File: config.mk
export PLATFORM = asap7
export DESIGN_NAME = pll_reset_sequencer
export DESIGN_NICKNAME = d
export VERILOG_FILES = /design/src/rtl/pll_reset_sequencer.sv
export SDC_FILE = /design/constraint.sdc
export NUM_CORES = 1
export LEC_CHECK = 0
export ABC_CLOCK_PERIOD_IN_PS = 420
export BUFFER_PORTS_ARGS = -buffer_cell BUFx2_ASAP7_75t_R
export CORE_ASPECT_RATIO = 2
export CORE_MARGIN = 2.5
export CORE_UTILIZATION = 50
export CORNER = WC
export CTS_CLUSTER_SIZE = 20
export DETAILED_ROUTE_END_ITERATION = 8
export HOLD_SLACK_MARGIN = 5.0
export PLACE_DENSITY = 0.74
export RECOVER_POWER = 100
export SKIP_CTS_REPAIR_TIMING = 1
export SLEW_MARGIN = 20
export SYNTH_ARGS = -nofsm -noshare
export SYNTH_HDL_FRONTEND = slang
export SYNTH_SLANG_ARGS = --single-unit
File: constraint.sdc
# times in ps, capacitances in fF
create_clock -name clkin -period 420 [get_ports clkin]
set_input_delay 0 -clock clkin [delete_from_list [all_inputs] [get_ports clkin]]
set_output_delay 0 -clock clkin [all_outputs]
set_load 1 [all_outputs]
File: src/rtl/pll_reset_sequencer.sv
// Power-on PLL bring-up and reset-release sequencer, clocked by the free-running reference clock.
// Optional retry limit with terminal FAIL state: define PLL_RETRY_LIMIT_EN.
module pll_reset_sequencer #(
  parameter int RST_CYCLES    = 16,
  parameter int LOCK_TIMEOUT  = 4096,
  parameter int STABLE_CYCLES = 64,
  parameter int REL_GAP       = 8,
  parameter int MAX_RETRIES   = 4,
  parameter int CNT_W         = 16
) (
  input  logic       clkin,
  input  logic       rst_n,
  input  logic       pll_locked,
  input  logic       soft_rst_req,
  output logic       pll_rst,
  output logic       periph_rst_n,
  output logic       core_rst_n,
  output logic       ready,
  output logic [7:0] retry_cnt,
  output logic       fail,
  output logic [2:0] state_dbg
);

  // Handshake note: there is no valid/ready pairing here; soft_rst_req is a
  // level sampled every clkin edge, and pll_locked is a raw async level.

  typedef enum logic [2:0] {
    S_PLL_RST    = 3'd0,
    S_WAIT_LOCK  = 3'd1,
    S_STABLE     = 3'd2,
    S_REL_PERIPH = 3'd3,
    S_RUN        = 3'd4
`ifdef PLL_RETRY_LIMIT_EN
    , S_FAIL     = 3'd5
`endif
  } state_t;

  localparam logic [CNT_W-1:0] RST_LAST     = CNT_W'(RST_CYCLES - 1);
  localparam logic [CNT_W-1:0] TIMEOUT_LAST = CNT_W'(LOCK_TIMEOUT - 1);
  localparam logic [CNT_W-1:0] STABLE_LAST  = CNT_W'(STABLE_CYCLES - 1);
  localparam logic [CNT_W-1:0] GAP_LAST     = CNT_W'(REL_GAP - 1);

  if (RST_CYCLES < 1 || LOCK_TIMEOUT < 2 || STABLE_CYCLES < 1 || REL_GAP < 1)
  begin : g_bad_cycles
    $error("pll_reset_sequencer: cycle parameter out of range");
  end
  if (MAX_RETRIES < 1 || MAX_RETRIES > 255) begin : g_bad_retries
    $error("pll_reset_sequencer: MAX_RETRIES must be 1..255");
  end
  if (CNT_W < 1 || CNT_W > 31 || (LOCK_TIMEOUT - 1) >= (1 << CNT_W) ||
      (RST_CYCLES - 1) >= (1 << CNT_W) || (STABLE_CYCLES - 1) >= (1 << CNT_W) ||
      (REL_GAP - 1) >= (1 << CNT_W)) begin : g_bad_width
    $error("pll_reset_sequencer: CNT_W too small for cycle parameters");
  end

  state_t           state, state_nxt;
  logic [CNT_W-1:0] timer, timer_nxt;
  logic [7:0]       retry_nxt;
  logic [7:0]       retry_sat;
  logic             locked_meta, locked_s;

  // Two-flop synchronizer; every decision below looks only at locked_s.
  always_ff @(posedge clkin or negedge rst_n) begin
    if (!rst_n) begin
      locked_meta <= 1'b0;
      locked_s    <= 1'b0;
    end else begin
      locked_meta <= pll_locked;
      locked_s    <= locked_meta;
    end
  end

  assign retry_sat = (retry_cnt == 8'hFF) ? retry_cnt : retry_cnt + 8'd1;

  always_comb begin
    state_nxt = state;
    timer_nxt = timer + CNT_W'(1);
    retry_nxt = retry_cnt;
    case (state)
      S_PLL_RST: begin
        if (timer == RST_LAST) begin
          state_nxt = S_WAIT_LOCK;
          timer_nxt = '0;
        end
      end
      S_WAIT_LOCK: begin
        if (locked_s) begin
          state_nxt = S_STABLE;
          timer_nxt = '0;
        end else if (timer == TIMEOUT_LAST) begin
          retry_nxt = retry_sat;
          timer_nxt = '0;
`ifdef PLL_RETRY_LIMIT_EN
          if (({1'b0, retry_cnt} + 9'd1) == 9'(MAX_RETRIES))
            state_nxt = S_FAIL;
          else
            state_nxt = S_PLL_RST;
`else
          state_nxt = S_PLL_RST;
`endif
        end
      end
      S_STABLE: begin
        if (!locked_s) begin
          state_nxt = S_WAIT_LOCK;
          timer_nxt = '0;
        end else if (timer == STABLE_LAST) begin
          state_nxt = S_REL_PERIPH;
          timer_nxt = '0;
        end
      end
      // Lock loss is checked before soft reset so it wins on a shared cycle.
      S_REL_PERIPH: begin
        if (!locked_s) begin
          state_nxt = S_WAIT_LOCK;
          timer_nxt = '0;
        end else if (soft_rst_req) begin
          state_nxt = S_STABLE;
          timer_nxt = '0;
        end else if (timer == GAP_LAST) begin
          state_nxt = S_RUN;
          timer_nxt = '0;
        end
      end
      S_RUN: begin
        timer_nxt = timer;
        if (!locked_s) begin
          state_nxt = S_WAIT_LOCK;
          timer_nxt = '0;
        end else if (soft_rst_req) begin
          state_nxt = S_STABLE;
          timer_nxt = '0;
        end
      end
`ifdef PLL_RETRY_LIMIT_EN
      S_FAIL: begin
        timer_nxt = timer;
      end
`endif
      default: begin
        state_nxt = S_PLL_RST;
        timer_nxt = '0;
      end
    endcase
  end

  always_ff @(posedge clkin or negedge rst_n) begin
    if (!rst_n) begin
      state     <= S_PLL_RST;
      timer     <= '0;
      retry_cnt <= 8'd0;
    end else begin
      state     <= state_nxt;
      timer     <= timer_nxt;
      retry_cnt <= retry_nxt;
    end
  end

  // Outputs decode the next state so they change on the edge that enters it.
  always_ff @(posedge clkin or negedge rst_n) begin
    if (!rst_n) begin
      pll_rst      <= 1'b1;
      periph_rst_n <= 1'b0;
      core_rst_n   <= 1'b0;
      ready        <= 1'b0;
    end else begin
`ifdef PLL_RETRY_LIMIT_EN
      pll_rst    <= (state_nxt == S_PLL_RST) || (state_nxt == S_FAIL);
`else
      pll_rst    <= (state_nxt == S_PLL_RST);
`endif
      periph_rst_n <= (state_nxt == S_REL_PERIPH) || (state_nxt == S_RUN);
      core_rst_n   <= (state_nxt == S_RUN);
      ready        <= (state_nxt == S_RUN);
    end
  end

`ifdef PLL_RETRY_LIMIT_EN
  always_ff @(posedge clkin or negedge rst_n) begin
    if (!rst_n) fail <= 1'b0;
    else        fail <= (state_nxt == S_FAIL);
  end
`else
  assign fail = 1'b0;
`endif

  assign state_dbg = state;

endmodule
==> impl_metrics.toml <==
[clocking]
htreeDepth = 2
clock_sink_count = 31
cts_buffers = 5
cts_buffer_depth = 2
cts_tree = "done"
clk_latency_ps = 76
root_buffer = "BUFx2"
clk_pin_slew_ps = 47

[routing]
firstDrtPassIters = 4
routed_wl_microns = 557
wl_m2_microns = 157
top_layer = "M5"
route.detailed.drc = 0
dr_wl_m4_microns = 25
routed_via_density = 5.65
vias = 2068
postRouteAntennaNets = 0
detail_route.wl_per_cell_microns = 1.52
dr_wl_m3_microns = 352
drtIter0Drc = 44

[logic_synthesis]
synthTopCellsByArea = "DFFASRHQNx1 45%, AND3x1 5.0%, XNOR2x2 4.9%, NAND2x1 4.3%, OR3x1 4.3%"
synth_cell_types = 27
yosysTopAreaCell = "DFFASRHQNx1"
yosys_warnings = 1
ys.flop_type = "DFFASRHQNx1"
yosys.area_share.simple_pct = 30.1
synth_area_sq_um = 26.2
synth-xor-area-share_pct = 6.73
synth_compound_area_share_pct = 10.1
ys_seq_area_share_pct = 44.8
synth-seq-cells = 31
ys_async_sr_fraction_pct = 100
synthAdderAreaFrac_pct = 0
synthCells = 183
postSynthAreaPerCell_sq_um = 0.143
synth_top_area_share_pct = 44.8
synth_comb_area_leader = "simple AND/OR/NAND/NOR gates"

[die]
core_area_sq_um = 50.7
die_h_microns = 15.2
io_pins = 20
die_w_microns = 10.1
num_rows = 37
die-area_sq_um = 154
start_util_pct = 51.7

[sta]
clock.fmax_mhz = 2240
setup_slack_ps = -25.6
slew_violations = 0
tightest_slew_ps = 207
grt_setup_unrepaired = "true"
setup_viol = 24
whs_ps = 8.54
slew_headroom_pct = 35.3
timing.final.crit_share_pct = 106
finalCriticalPeriod_ps = 446
finalHoldViolations = 0
finalClockSkew_ps = 6.62

[global_route]
grt_max_degree = 32
grt_overflow_total = 0
grt_usage_pct = 4.44
first_global_vias = 1959
grt_first_pass_wirelength_microns = 877

[setup_path]
worstPathRequired_ps = 495
cp.arrival_ps = 521
cp_top_family = "simple AND/OR/NAND/NOR gates"
cpMaxStageDelayCell = "DFFASRHQNx1"
max_stage_delay_ps = 118
cp-start-kind = "flop"
crit_type = "flop to flop"
crit_chain = "OR4x1 -> OR4x1 -> OA21x2 -> OR4x1 -> BUFx3 -> AND2x4"
crit_buf_inv = 1
cp_common_cell = "OR4x1"
crit_fanout = 6
end_kind = "flop"

[layout]
mostFrequentLayoutCells = "78 x BUFx2, 31 x DFFASRHQNx1, 31 x TIEHIx1"
drive_above_1_share_pct = 42.1
nFillCells = 299
fin_area_sq_um = 36.2
final_common_cell = "BUFx2"
areaGrowthSynthToFinish_pct = 38.1
fin_nets = 295
antenna-diode-count = 0
finish.utilization_pct = 71.4

[power_and_ir_drop]
total_power_mw = 0.215
p_per_area_mw_per_mm2 = 5940
p_leak_nw = 432
ir_worst_vdd_mv = 2.81

[placement]
placed_cell_area_sq_um = 34.3
hpwl_microns = 446
dpl_worst_slack_ps = -19.3
place_congestion = 0.562
numPortBuffers = 18

[run_status]
status = "finished with violations"
violations = "negative setup slack"

[job]
timing.max_cap.violations = 0

[hold_path]
hold_class = "input pin to flop"
[registers in the layout, indices dropped and copies added, names as in the netlist]
signal / cells
retry_cnt: 8
periph_rst_n: 1
timer: 16
locked_s: 1
state_dbg: 2
pll_rst: 1
locked_meta: 1
ready: 1
[Yosys cell counts (5+ instances only)]
library cell / instances
DFFASRHQNx1: 31
INVx1: 18
AND3x1: 15
NAND2x1: 13
OR3x1: 13
AND4x1: 10
OAI21x1: 8
OR4x1: 8
XNOR2x2: 8
AND2x2: 7
AO21x1: 7
BUFx2: 7
AND5x1: 5
[layout make-up]
cell class | instances | area (sq um) | share of cell area (%)
clock buffers | 7 | 0.642 | 1.77
clock inverters | 1 | 0.0875 | 0.241
inverters | 20 | 0.904 | 2.49
multi-input cells | 118 | 12.9 | 35.6
flip-flops and latches | 31 | 11.8 | 32.4
well taps | 74 | 2.16 | 5.96
tie cells | 32 | 1.40 | 3.86
repair buffers | 83 | 6.39 | 17.6
[final timing paths]
check,cells after the start,slack (ps),end,from
worst max-delay path,6,-26,timer[13],timer[10]
worst min-delay path,4,9,state_dbg[1],soft_rst_req
worst max register to register,6,-26,timer[13],timer[10]
worst min register to register,1,69,locked_s,locked_meta
max in group asynchronous,6,293,retry_cnt[0],rst_n
min in group asynchronous,6,10,pll_rst,rst_n
[report_power, final]
group / internal [mW] / switching [mW]
Sequential: 0.0568 / 0.00707
Combinational: 0.0581 / 0.0483
Clock: 0.0201 / 0.0243
Total: 0.135 / 0.0796
[routing by layer]
metal,vias to the layer above,track usage [%]
M1,817,-
M2,1143,6.84
M7,-,0
M5,0,1.38
M3,89,11.6
M4,19,1.17
M6,0,0
[tightest hold or removal path: cells and delay by family]
kind | cells | cell delay, ps
buf+inv | 2 | 57
compound gates | 1 | 33
simple gates | 1 | 24
[metrics by stage]
| stage | setup TNS, ps | std cells |
|---|---|---|
| final | -370 | 366 |
| after detailed placement | -249 | 345 |
| after global routing | -616 | 366 |
| after CTS | -369 | 353 |
| after floorplan | -436 | 213 |
| after global placement | -193 | 345 |
[logic make-up after synthesis]
family,after synthesis
AND/OR/NAND/NOR,83
buffers and inverters,32
flip-flops,31
AO/OA/AOI/OAI,24
XOR/XNOR,11
other,2
No activity file was read; power rests on OpenSTA's default activity.
